<file path="src/rtl/cpu_io_dispatch_pkg.sv">
// Shared constants for the CPU I/O dispatcher: function codes, FSM state encoding
// and the condition codes returned for rejected requests.
package cpu_io_dispatch_pkg;

    localparam logic [2:0] FNC_SIO = 3'd0;
    localparam logic [2:0] FNC_TIO = 3'd1;
    localparam logic [2:0] FNC_TDV = 3'd2;
    localparam logic [2:0] FNC_HIO = 3'd3;
    localparam logic [2:0] FNC_AIO = 3'd6;

    localparam logic [1:0] ST_IDLE   = 2'd0;
    localparam logic [1:0] ST_SETUP  = 2'd1;
    localparam logic [1:0] ST_ACTIVE = 2'd2;
    localparam logic [1:0] ST_DONE   = 2'd3;

    localparam logic [1:0] CC_ILLEGAL_FUNC = 2'b11;
    localparam logic [1:0] CC_NO_IOP       = 2'b10;

    function automatic logic func_legal(input logic [2:0] f);
        return (f == FNC_SIO) || (f == FNC_TIO) || (f == FNC_TDV) ||
               (f == FNC_HIO) || (f == FNC_AIO);
    endfunction

endpackage

</file>
<file path="src/rtl/cpu_io_dispatch.sv">
// Dispatches one CPU I/O request to an IOP: setup cycle, timed memory-bus grant, completion pulse.
// Optional IOP-number range check is enabled by defining IO_ADDR_CHECK_EN.
module cpu_io_dispatch #(
    parameter int HOLD_CYCLES = 4,
    parameter int NUM_IOPS    = 1
) (
    input  logic          clock,
    input  logic          reset,
    input  logic          start,
    input  logic [0:2]    func,
    input  logic [21:31]  device,
    output logic          busy,
    output logic          done,
    output logic [0:1]    cc,
    output logic          cpu_mem_en,
    output logic          iop_active,
    output logic [0:2]    iop_func,
    output logic [21:31]  iop_device,
    input  logic [0:1]    iop_cc,
    output logic [1:0]    dbg_state
);
    import cpu_io_dispatch_pkg::*;

    localparam logic [3:0] HOLD_LOAD = 4'(HOLD_CYCLES - 1);

`ifdef IO_ADDR_CHECK_EN
    localparam bit ADDR_CHECK = 1'b1;
`else
    localparam bit ADDR_CHECK = 1'b0;
`endif

    logic [1:0] state;
    logic [3:0] count;
    logic       func_ok;
    logic       iop_ok;

    assign func_ok = func_legal(func);
    assign iop_ok  = !ADDR_CHECK || (32'(device[21:23]) < NUM_IOPS);

    // Handshake: start is sampled only while busy is low; a start seen while busy is dropped, never queued.
    always_ff @(posedge clock or posedge reset) begin
        if (reset) begin
            state      <= ST_IDLE;
            count      <= 4'd0;
            cc         <= 2'b00;
            iop_func   <= 3'd0;
            iop_device <= 11'd0;
        end else begin
            case (state)
                ST_IDLE: begin
                    if (start) begin
                        if (!func_ok) begin
                            cc    <= CC_ILLEGAL_FUNC;
                            state <= ST_DONE;
                        end else if (!iop_ok) begin
                            cc    <= CC_NO_IOP;
                            state <= ST_DONE;
                        end else begin
                            iop_func   <= func;
                            iop_device <= device;
                            state      <= ST_SETUP;
                        end
                    end
                end
                ST_SETUP: begin
                    count <= HOLD_LOAD;
                    state <= ST_ACTIVE;
                end
                ST_ACTIVE: begin
                    // The grant ends on the edge where the counter has run out; the IOP's cc is taken then.
                    if (count == 4'd0) begin
                        cc    <= iop_cc;
                        state <= ST_DONE;
                    end else begin
                        count <= count - 4'd1;
                    end
                end
                ST_DONE: state <= ST_IDLE;
                default: state <= ST_IDLE;
            endcase
        end
    end

    // Decoded from state so an asynchronous reset drops the grant immediately.
    assign iop_active = (state == ST_ACTIVE);
    assign cpu_mem_en = ~iop_active;
    assign busy       = (state != ST_IDLE);
    assign done       = (state == ST_DONE);
    assign dbg_state  = state;

endmodule

</file>
<file path="config.mk">
export PLATFORM = ihp-sg13g2
export DESIGN_NAME = cpu_io_dispatch
export DESIGN_NICKNAME = d
export VERILOG_FILES = /design/src/rtl/cpu_io_dispatch_pkg.sv /design/src/rtl/cpu_io_dispatch.sv
export SDC_FILE = /design/constraint.sdc
export NUM_CORES = 1
export LEC_CHECK = 0
export ABC_AREA = 1
export BUFFER_PORTS_ARGS = -buffer_cell sg13g2_buf_2
export CAP_MARGIN = 10
export CORE_AREA = 20 20 83 86
export CTS_CLUSTER_DIAMETER = 200
export DETAILED_ROUTE_END_ITERATION = 10
export DIE_AREA = 0 0 103 106
export GPL_TIMING_DRIVEN = 0
export PLACE_DENSITY_LB_ADDON = 0.12
export SYNTH_ARGS = -nofsm -noshare
export SYNTH_HDL_FRONTEND = slang
export SYNTH_SLANG_ARGS = --single-unit
</file>
<file path="constraint.sdc">
create_clock -name clock -period 1.23 [get_ports clock]
set_clock_uncertainty 0.15 [all_clocks]
set_input_delay 0.246 -clock clock [delete_from_list [all_inputs] [get_ports clock]]
set_output_delay 0.246 -clock clock [all_outputs]
set_load 0.05 [all_outputs]
</file>
**After elaboration in Yosys (flattened, before gate mapping)**

Index checks and enable logic that the tools add are counted.

- $add $sub $neg: 1
- Eq/ne operators: 11
- Multiplexer cells: 10
- Bitwise operators: 1
- Reductions and logical operators: 14

Operators with widths:

| operator | count |
|---|---|
| 2-bit two-way mux | 6 |
| 2-bit case mux with 4 select lines | 1 |
| 4-bit case mux with 2 select lines | 1 |
| 3-bit by 2-bit == test with 1-bit output, second input constant | 2 |
| 2-bit inequality test, second input constant | 3 |
| 2-bit nonzero test | 3 |
| 2-bit == test, second input constant | 2 |
| 4-bit zero test | 1 |
| 1-bit logical OR | 4 |
| 4-bit two-way mux | 1 |
| 2-bit case mux with 2 select lines | 1 |
| 2-bit AND reduction | 2 |
| 4-bit AND reduction | 1 |
| 4-bit by 1-bit subtractor with 4-bit output, second input constant | 1 |
| 3-bit by 1-bit == test with 1-bit output, second input constant | 1 |
| 3-bit == test, second input constant | 1 |
| 3-bit zero test | 1 |
| 3-bit AND reduction | 1 |
| 2-bit by 1-bit == test with 1-bit output, second input constant | 1 |
| 2-bit zero test | 1 |
| 2-bit by 1-bit inequality test with 1-bit output, second input constant | 1 |
| 1-bit inverter | 1 |

- Register bits after elaboration: 22
- Input port bits: 19
- Output and inout bits: 22
- Logic and storage cells: 42

**Depth between registers and ports, before layout**

Gate-level depths: netlist of the first run.

- Depth in word-level cells: 8
- Gate-level depth with buffers: 7
- Gate-level depth less buffers: 7

**Worst setup path before layout of the first run**

Ideal clock, no wire load.

- Path kind: register to register
- From: register state[1] (netlist: dbg_state[1])
- To: register count[2]
- Library setup time: 0.118 ns
- Arrival time: 1.256 ns
- Required time: 0.962 ns
- Path slack: -0.294 ns
- Stages on the path, launching flop included: 7
- Path buffers: 0
- Clock period less this slack: 1.524 ns
- Cells stage by stage: dfrbpq_1 inv_2 nor2_2 inv_1 nor4_1 nand2_1 nand2_1

- Word-level cells in the longest chain between the ends: 3
- Elaborated cells between the ends (all ways): 6
- Those cells by class: eq/ne: 3; mux: 1; reduce/logical: 2

RTL lines:

| what | line | text |
|---|---|---|
| start: declaration | cpu_io_dispatch.sv:32 | `logic [1:0] state;` |
| start signal: assignment | cpu_io_dispatch.sv:43 | `state <= ST_IDLE;` |
| start signal: assignment | cpu_io_dispatch.sv:54 | `state <= ST_DONE;` |
| start signal: assignment | cpu_io_dispatch.sv:57 | `state <= ST_DONE;` |
| 2-bit == test (*) | n/a |  |
| net iop_active | cpu_io_dispatch.sv:16 | `output logic iop_active,` |
| 2-bit inequality test (no line) or 2-bit nonzero test (tied branches) | n/a |  |
| 2-bit AND reduction (no line) | n/a |  |
| end signal: assignment | cpu_io_dispatch.sv:75 | `count <= count - 4'd1;` |
| end: declaration | cpu_io_dispatch.sv:33 | `logic [3:0] count;` |

Mark *: on every way through the listed nets, which the timed path passes. The rest lies on a longest branch.
A chain may end at the register's enable or synchronous reset.

**Worst setup path in the final report of the first run**

- From: register state[1] (netlist: dbg_state[1])
- To: output cpu_mem_en

- Word-level cells in the longest chain between the ends: 2

RTL lines:

| what | line | text |
|---|---|---|
| 2-bit == test | cpu_io_dispatch.sv:85 | `assign iop_active = (state == ST_ACTIVE);` |
| 1-bit inverter | cpu_io_dispatch.sv:86 | `assign cpu_mem_en = ~iop_active;` |
| end: declaration | cpu_io_dispatch.sv:15 | `output logic cpu_mem_en,` |

No other way between the ends.

==> results of run 1 <==
## what timing repair did
action | 4_1_cts | 5_1_grt
resized for setup | 6 | 2
pin swaps | 0 | 4
endpoints found under the setup margin | 10 | 12
setup buffers | 0 | 5
## worst paths after layout
path | cells past startpoint | slack (ps) | end | startpoint
worst max-delay path | 5 | 70 | cpu_mem_en | dbg_state[1]
worst min-delay path | 3 | 70 | iop_device[28] | device[28]
worst max register to register | 7 | 70 | iop_func[2] | dbg_state[0]
worst min register to register | 2 | 140 | cc[1] | cc[1]
max in group asynchronous | 4 | 310 | dbg_state[1] | reset
min in group asynchronous | 3 | 320 | iop_device[31] | reset
## state kept, by name (all words and copies together), names as in the netlist
register and count:
cc 2, count 4, iop_device 11, iop_func 3, dbg_state 2
## cell type report
cell class	instances	area, µm²
Buffer	3	61.7
Clock buffer	6	52.6
Clock inverter	2	10.9
Fill cell	212	1380
Inverter	23	138
Multi-Input combinational cell	64	562
Sequential cell	22	1080
Timing Repair Buffer	51	486
## cell usage in the layout (no fill, tap or decap), types with 5 or more instances in the layout
cell	instances
inv_1	22
o21ai_1	16
dfrbpq_1	20
buf_4	5
buf_2	44
nand2_1	26
nand3_1	6
buf_1	8
## critical path, cell delays in order (launching register included)
cell and delay (ps):
dfrbpq_2 230, inv_2 40, nor2_2 70, buf_8 90
inv_4 30, buf_2 130
## report_power, final
group	total, mW	switching [mW]	internal [mW]
logic	1.38	0.921	0.458
registers	1.50	0.114	1.39
clock network	0.239	0.144	0.0951
total	3.12	1.18	1.94
## metrics by stage
stage                     setup TNS [ps]  hold slack, ps
after detailed placement           -3650             127
final                                  0            69.2
after global routing               -4.37            43.4
after CTS                              0            58.9
after floorplan                        0             120
after global placement                 0             125
## layer usage
metal,wire (µm),global-route usage [%]
Metal5,0,0
Metal4,22,0
Metal3,1490,7.24
Metal2,2110,13.5
## cell families (layout without fill, tap and decap cells)
logic type      count (synthesis)  in the layout  synth area share [%]
simple gates                   44             44                  19.1
buf+inv                        26             85                  10.7
flops                          22             22                  59.2
compound gates                 19             19                  9.97
mux                             1              1                 0.997
==> metrics.txt, run 1 <==
run status completed; endpoints failing setup 0; CTS max path bufs 2; hold crit path type in -> reg; max-slew violations 0; die area 0.0109 mm²; clk slew on worst S/H paths 70 ps; synthesized net count 131; antenna violations before repair 0; most numerous cell in the Yosys netlist nand2_1; synth cell count leaders nand2_1, dfrbpq_1, inv_1; Worst Slack Setup Final 66.4 ps; dpl cells 158; Final Instance Area 0.00239 mm²; Num CTS Buffers 5; Final Hold Violating Endpoints 0; area grow syn2layout 31.5%; pwr dens 1310 mW/mm²; pre-CTS WS -323 ps; dpl cell area 0.00225 mm²; number of global-route vias before repair 933; CTS Sinks 22; Peak VDD IR 0.00960 V; MaxCap Viol Count 0; sequential share of the synthesized area 59.2%; CTS tree built; CP Data Required Time 830 ps; Die X 103 µm; final core occ 63.4%; final net count 189; insertion delay to the later sink of the worst-skew pair 190 ps; drt wl/cell 21.2 µm; Via density 5.00; first-pass GRT wire length 5780 µm; max-fanout violation count 0; GPL Wtd Cong 0.522; core footprint 0.00377 mm²; Setup crit end kind output port; half-perimeter wire length after placement 2910 µm; gr usage total 4.95%; prevailing post-synth register cell dfrbpq_1; Worst slew margin 90.6%; port bufs 40; grt ovf 0; root buf cell buf_2; Initial Util 48.2%; mean cell area of the mapped netlist 16.2 µm²; synth warn 1; total power 3.12 mW; Synth top area share 59.2%; DR pass1 iterations 4; Routed WL 3630 µm; via count 855; WS Path Type reg -> out; CTS Hold Bufs 0; Area contributors post-synth dfrbpq_1, nand2_1, o21ai_1; arrival time at the worst endpoint 770 ps; I/O Pins 41; antenna fix cells 0; Finished Layout Cells 171; share of cells above drive strength 1 35.7%; Cell variety after synth 19; FP Rows 16; DR iter-0 viols 28; crit path max fanout 7; CTS H-tree depth 2; fmax 859 MHz; Synth area leader dfrbpq_1; Lkg Pwr 99.3 nW; final worst path period need 1160 ps; crit start category flop; ANT nets after route 0; Worst Max-Slew Pin Slew 235 ps; fin crit share 94.6%; Mapped Area 0.00182 mm²; die height 106 µm; FF+latch count, synth 22; largest net degree at the start of global routing 9; n_taps 0; # DRC 0; Mapped Cells 112
Note: power is estimated with default switching activity, not from simulation.
==> run 2: changes to the inputs <==
--- a/config.mk
+++ b/config.mk
@@ -9,6 +9,7 @@
 export BUFFER_PORTS_ARGS = -buffer_cell sg13g2_buf_2
 export CAP_MARGIN = 10
 export CORE_AREA = 20 20 83 86
+export CTS_BUF_LIST = sg13g2_buf_16
 export CTS_CLUSTER_DIAMETER = 200
 export DETAILED_ROUTE_END_ITERATION = 10
 export DIE_AREA = 0 0 103 106
==> constraint.sdc (replaced) <==
create_clock -name clock -period 1.08 [get_ports clock]
set_clock_uncertainty 0.15 [all_clocks]
set_input_delay 0.216 -clock clock [delete_from_list [all_inputs] [get_ports clock]]
set_output_delay 0.216 -clock clock [all_outputs]
set_load 0.05 [all_outputs]
==> run 2 against run 1 <==
- the run now ends with negative setup slack unresolved
- largest cell class unchanged
- clock-buffer cell count decreased by 1
- hold slack improved by 33 ps
- non-clock buffer count rose by 20
- critical path depth is 8 higher
- clock power grew to 3.9 times the previous value
- combinational power up 36%
- via count increased by 20%
- highest routed layer unchanged
- flip-flop and latch count is the same
- register-to-register slack got worse by 200 ps
==> metrics.txt, run 2 (synthesis results as in run 1) <==
largest registers iop_device: 11 flops, count: 4 flops, iop_func: 3 flops; port bufs 40 (unchanged); crit path max fanout 2 (-5); max FFs per register 11 (unchanged); DR iter-0 viols 97 (+250%); switch share 34.7% (-3.1 points); ANT nets after route 0 (unchanged); Worst path slowest cell o21ai_1; arrival time at the worst endpoint 1110 ps (+340 ps); Die X 103 µm (unchanged); Via density 5.38 (+7.7%); GPL Wtd Cong 0.537 (+2.8%); cell family with most CP delay buffers and inverters; die area 0.0109 mm² (unchanged); Finished Layout Cells 190 (+11%); antenna violations before repair 0 (unchanged); first-pass GRT wire length 6600 µm (+14%); I/O Pins 41 (unchanged); Setup crit end kind flop; core footprint 0.00377 mm² (unchanged); most frequent cells in the layout buf_2, buf_1, inv_1, nand2_1, dfrbpq_1; CTS tree built; Final Hold Violating Endpoints 0 (unchanged); CTS H-tree depth 2 (unchanged); Worst Max-Slew Pin Slew 258 ps (+23.6 ps); crit start category primary input; P_int 2.98 mW (+53%); largest net degree at the start of global routing 9 (unchanged); failing checks negative setup slack; max-fanout violation count 0 (unchanged); pre-CTS WS -474 ps (-151 ps); Worst Slack Setup Final -198 ps (-264 ps); RSZ-0062 raised after global routing yes; insertion delay to the later sink of the worst-skew pair 130 ps (-60 ps); run status complete, but fails checks; combinational fraction of design power 41.1% (-3.1 points); antenna fix cells 0 (unchanged); Critical Path, Cell by Cell buf_16 -> inv_8 -> buf_1 -> buf_1 -> buf_1 -> buf_1 -> buf_1 -> buf_1 -> buf_1 -> buf_1 -> buf_1 -> buf_1 -> o21ai_1; share of cells above drive strength 1 37.4% (+1.7 points); final net count 209 (+11%); CTS max path bufs 2 (unchanged); pwr dens 1530 mW/mm² (+17%); fmax 783 MHz; Routed WL 4840 µm (+33%); via count 1,023 (+20%); area grow syn2layout 63.6%; WP buf/inv 12 (+8); Switch Pwr 1.58 mW (+34%); Lkg Pwr 83.5 nW (-16%); grt ovf 0 (unchanged); Num CTS Buffers 5 (unchanged); Fin Setup TNS -952 ps (-952 ps); cell mode on critical path buf_1; clock power share 20.4% (+13 points); CTS Sinks 22 (unchanged); max-slew violations 0 (unchanged); DR pass1 iterations 4 (unchanged); Peak VDD IR 0.0187 V (+94%); hold crit path type in -> reg; Top reg by flops iop_device; half-perimeter wire length after placement 2950 µm (+1.4%); MaxCap Viol Count 0 (unchanged); final core occ 78.9% (+15 points); part of the power in registers 38.4% (-9.8 points); WS Path Type in -> reg; Worst slew margin 89.7% (-0.94 points); number of global-route vias before repair 971 (+4.1%); most common cell after layout, fill and taps aside buf_2; drt wl/cell 25.4 µm (+20%); gr usage total 5.76% (+0.81 points); dpl cells 159 (+0.63%); clk slew on worst S/H paths 20 ps (-50 ps); Max stage delay on crit path 130 ps (-100 ps); fin crit share 118%; # DRC 0 (unchanged); FP Rows 16 (unchanged); n_taps 0 (unchanged); number of fill cells 136 (-36%); final worst path period need 1280 ps; CP Data Required Time 920 ps (+90 ps); endpoints failing setup 15 (+15); Initial Util 48.2% (unchanged); die height 106 µm (unchanged); root buf cell buf_16
## run 2: cell types whose count changed in the layout (fill, tap and decap cells not counted), sizes merged
cell / change
buf: +19
## run 2: cell type report
class / count / area, µm² / share of cell area (%)
clock buffers: 5 / 227 / 7.62
flip-flops and latches: 22 / 1080 / 36.4
multi-input cells: 64 / 584 / 19.6
clock inverters: 2 / 10.9 / 0.366
plain buffers: 3 / 105 / 3.53
repair buffers: 71 / 816 / 27.4
inverters: 23 / 151 / 5.06
## run 2: worst paths after layout
check	end	from	cells after the start	slack (ps)
hold / removal	iop_device[22]	device[22]	3	100
min in group asynchronous	iop_func[0]	reset	3	270
setup reg to reg	iop_func[1]	dbg_state[1]	7	-130
max in group asynchronous	iop_device[22]	reset	4	180
hold reg to reg	iop_device[30]	iop_device[30]	2	130
setup / recovery	iop_func[1]	func[1]	13	-200
## run 2: layer usage
metal,vias to the layer above,part of all wire (%),GRT usage [%],routed length (µm)
Metal1,517,-,-,-
Metal2,468,60,17.0,2900
Metal3,38,36,7.54,1720
Metal4,0,4.4,0,215
Metal5,-,0,0,0
## run 2: power by group through the flow
stage	combinational, mW	clock, mW	sequential, mW
detailed placement	1.51	0	1.74
finish	1.88	0.933	1.75
CTS	1.64	0.940	1.74
global route	1.99	0.976	1.78
floorplan	0.588	0	2.21
global placement	1.48	0	1.73
## run 2: timing repair
action | CTS | global route
setup buffers | 18 | 6
setup endpoints to repair | 16 | 20
resized for setup | 19 | 15
pin swaps | 6 | 10
hold buffers | 0 | 0
## run 2: metrics by stage
stage | hold slack (ps) | cell area [µm²] | power [mW]
after global routing | 102 | 2980 | 4.75
after detailed placement | 127 | 2260 | 3.25
after global placement | 125 | 2210 | 3.21
after floorplan | 112 | 1850 | 2.80
after CTS | 101 | 2820 | 4.32
final | 102 | 2980 | 4.57
## run 2: tightest hold or removal path, cell delays in order
cell and delay (ps):
buf_2 60, inv_1 30, o21ai_1 50
==> run 3: changes to the inputs <==
--- a/config.mk
+++ b/config.mk
@@ -15,6 +15,8 @@
 export DIE_AREA = 0 0 103 106
 export GPL_TIMING_DRIVEN = 0
 export PLACE_DENSITY_LB_ADDON = 0.12
+export SETUP_SLACK_MARGIN = 0.2
 export SYNTH_ARGS = -nofsm -noshare
 export SYNTH_HDL_FRONTEND = slang
 export SYNTH_SLANG_ARGS = --single-unit
+export TNS_END_PERCENT = 10
==> constraint.sdc (replaced) <==
create_clock -name clock -period 1.08 [get_ports clock]
set_clock_uncertainty 0.15 [all_clocks]
set_input_delay 0.216 -clock clock [delete_from_list [all_inputs] [get_ports clock]]
set_output_delay 0.216 -clock clock [all_outputs]
set_load 0.01 [all_outputs]
==> run 3 against run 2 <==
- clock power up 0.9%
- critical path depth down 4
- critical endpoint is now iop_device[25]
- the run still ends with negative setup slack unresolved
- core utilization down 4.4 points
- highest routed layer unchanged
- via count down 14%
==> metrics.txt, run 3 (synthesis results as in run 1) <==
run status complete, but fails checks; failing checks negative setup slack; Initial Util 48.2% (unchanged); cell mode on critical path buf_16; max FFs per register 11 (unchanged); WP buf/inv 6 (-6); n_taps 0 (unchanged); gr usage total 5.33% (-0.43 points); first-pass GRT wire length 6130 µm (-7.1%); Worst Max-Slew Pin Slew 164 ps (-94.6 ps); R2R setup slack -20 ps (+110 ps); hold crit path type in -> reg; Die X 103 µm (unchanged); final worst path period need 1100 ps (-174 ps); hold wc startpoint device[30]; number of global-route vias before repair 927 (-4.5%); WS Path Type in -> reg; ANT nets after route 0 (unchanged); Worst slew margin 93.5% (+3.8 points); die area 0.0109 mm² (unchanged); CTS max path bufs 2 (unchanged); max-fanout violation count 0 (unchanged); most common cell after layout, fill and taps aside buf_2; Peak VDD IR 0.00444 V (-76%); critical path depth 9 (-4); WHS Path Cells 3 (unchanged); cell family with most CP delay buffers and inverters; Critical Path, Cell by Cell buf_16 -> inv_8 -> o21ai_1 -> nand3_1 -> buf_4 -> buf_8 -> buf_16 -> buf_16 -> o21ai_1; FP Rows 16 (unchanged); endpoints failing setup 12 (-3); Via density 5.01 (-7.0%); pwr dens 1370 mW/mm² (-11%); CTS Sinks 22 (unchanged); fmax 906 MHz (+16%); die height 106 µm (unchanged); Lkg Pwr 87.9 nW (+5.2%); Top reg by flops iop_device; max-slew violations 0 (unchanged); DR pass1 iterations 4 (unchanged); # DRC 0 (unchanged); fin crit share 102% (-16 points); worst hold slack 106 ps (+3.38 ps); crit path max fanout 8 (+6); core footprint 0.00377 mm² (unchanged); DR iter-0 viols 17 (-82%); antenna fix cells 0 (unchanged); Setup crit end kind flop; area grow syn2layout 54.4%; half-perimeter wire length after placement 2930 µm (-0.47%); final net count 193 (-7.7%); CTS H-tree depth 2 (unchanged); Routed WL 3920 µm (-19%); Worst path slowest cell nand3_1; Max stage delay on crit path 130 ps (about the same); Final Hold Violating Endpoints 0 (unchanged); root buf cell buf_16; RSZ-0062 raised after global routing yes; Fin Setup TNS -174 ps (+778 ps); port bufs 40 (unchanged); drt wl/cell 22.4 µm (-12%); Worst R2R End iop_device[25]; share of cells above drive strength 1 41.7% (+4.3 points); crit start category primary input; largest net degree at the start of global routing 9 (unchanged); clk slew on worst S/H paths 20 ps (about the same); Num CTS Buffers 5 (unchanged); reg-to-reg startpoint dbg_state[1]; largest registers iop_device: 11 flops, count: 4 flops, iop_func: 3 flops; CP Data Required Time 930 ps (about the same); final core occ 74.5% (-4.4 points); Worst Setup SP func[1]; arrival time at the worst endpoint 960 ps (-150 ps); most frequent cells in the layout buf_2, inv_1, nand2_1; via count 876 (-14%); CTS tree built; grt ovf 0 (unchanged); antenna violations before repair 0 (unchanged); Setup crit end iop_device[25]; I/O Pins 41 (unchanged); MaxCap Viol Count 0 (unchanged); GPL Wtd Cong 0.529 (-1.5%); worst r2r path cells 7 (unchanged); Worst Slack Setup Final -23.2 ps (+174 ps); insertion delay to the later sink of the worst-skew pair 130 ps (about the same)
[run 3: area by class of cell]
type,count,area [µm²]
Multi-Input combinational cell,64,584
Inverter,23,143
Sequential cell,22,1090
Fill cell,169,963
Clock inverter,3,16.3
Clock buffer,5,227
Buffer,3,83.5
Timing Repair Buffer,55,671
[run 3: stage by stage]
step                      setup WS (ps)  area (µm²)  power [mW]  instances
final                             -23.2        2810        3.84        175
after global routing               -106        2810        4.03        175
after CTS                         -30.3        2750        3.80        171
after detailed placement           -495        2250        2.67        158
after global placement             -113        2200        2.64        152
after floorplan                     109        1840        2.24        112
[run 3: layer usage]
metal / wire length [µm] / global-route usage [%] / share of wire (%) / up-vias
Metal2: 2300 / 14.7 / 59 / 375
Metal4: 47 / 0 / 1.2 / 0
Metal5: 0 / 0 / 0 / -
Metal3: 1570 / 7.67 / 40 / 9
Metal1: - / - / - / 492
[run 3: what timing repair did]
item,in CTS,in global routing
resized for setup,31,2
hold buffers,0,0
pin swaps,13,11
setup buffers,5,4
endpoints found under the setup margin,42,26
[run 3: how the worst min path moves through the flow]
stage,to,slack (ps)
2_1_floorplan,count[3],120
3_5_place_dp,cc[0],130
3_3_place_gp,cc[0],120
5_1_grt,iop_device[30],110
4_1_cts,iop_device[24],100
6_report,iop_device[30],110
[run 3: report_power, final]
part	internal [mW]	total [mW]	switching (mW)
sequential	1.60	1.74	0.137
clock	0.682	0.941	0.259
combinational	0.606	1.16	0.553
total	2.89	3.84	0.949
[run 3: tightest hold or removal path: stages]
cell     delay [ps]
buf_2            60
inv_1            30
o21ai_1          50
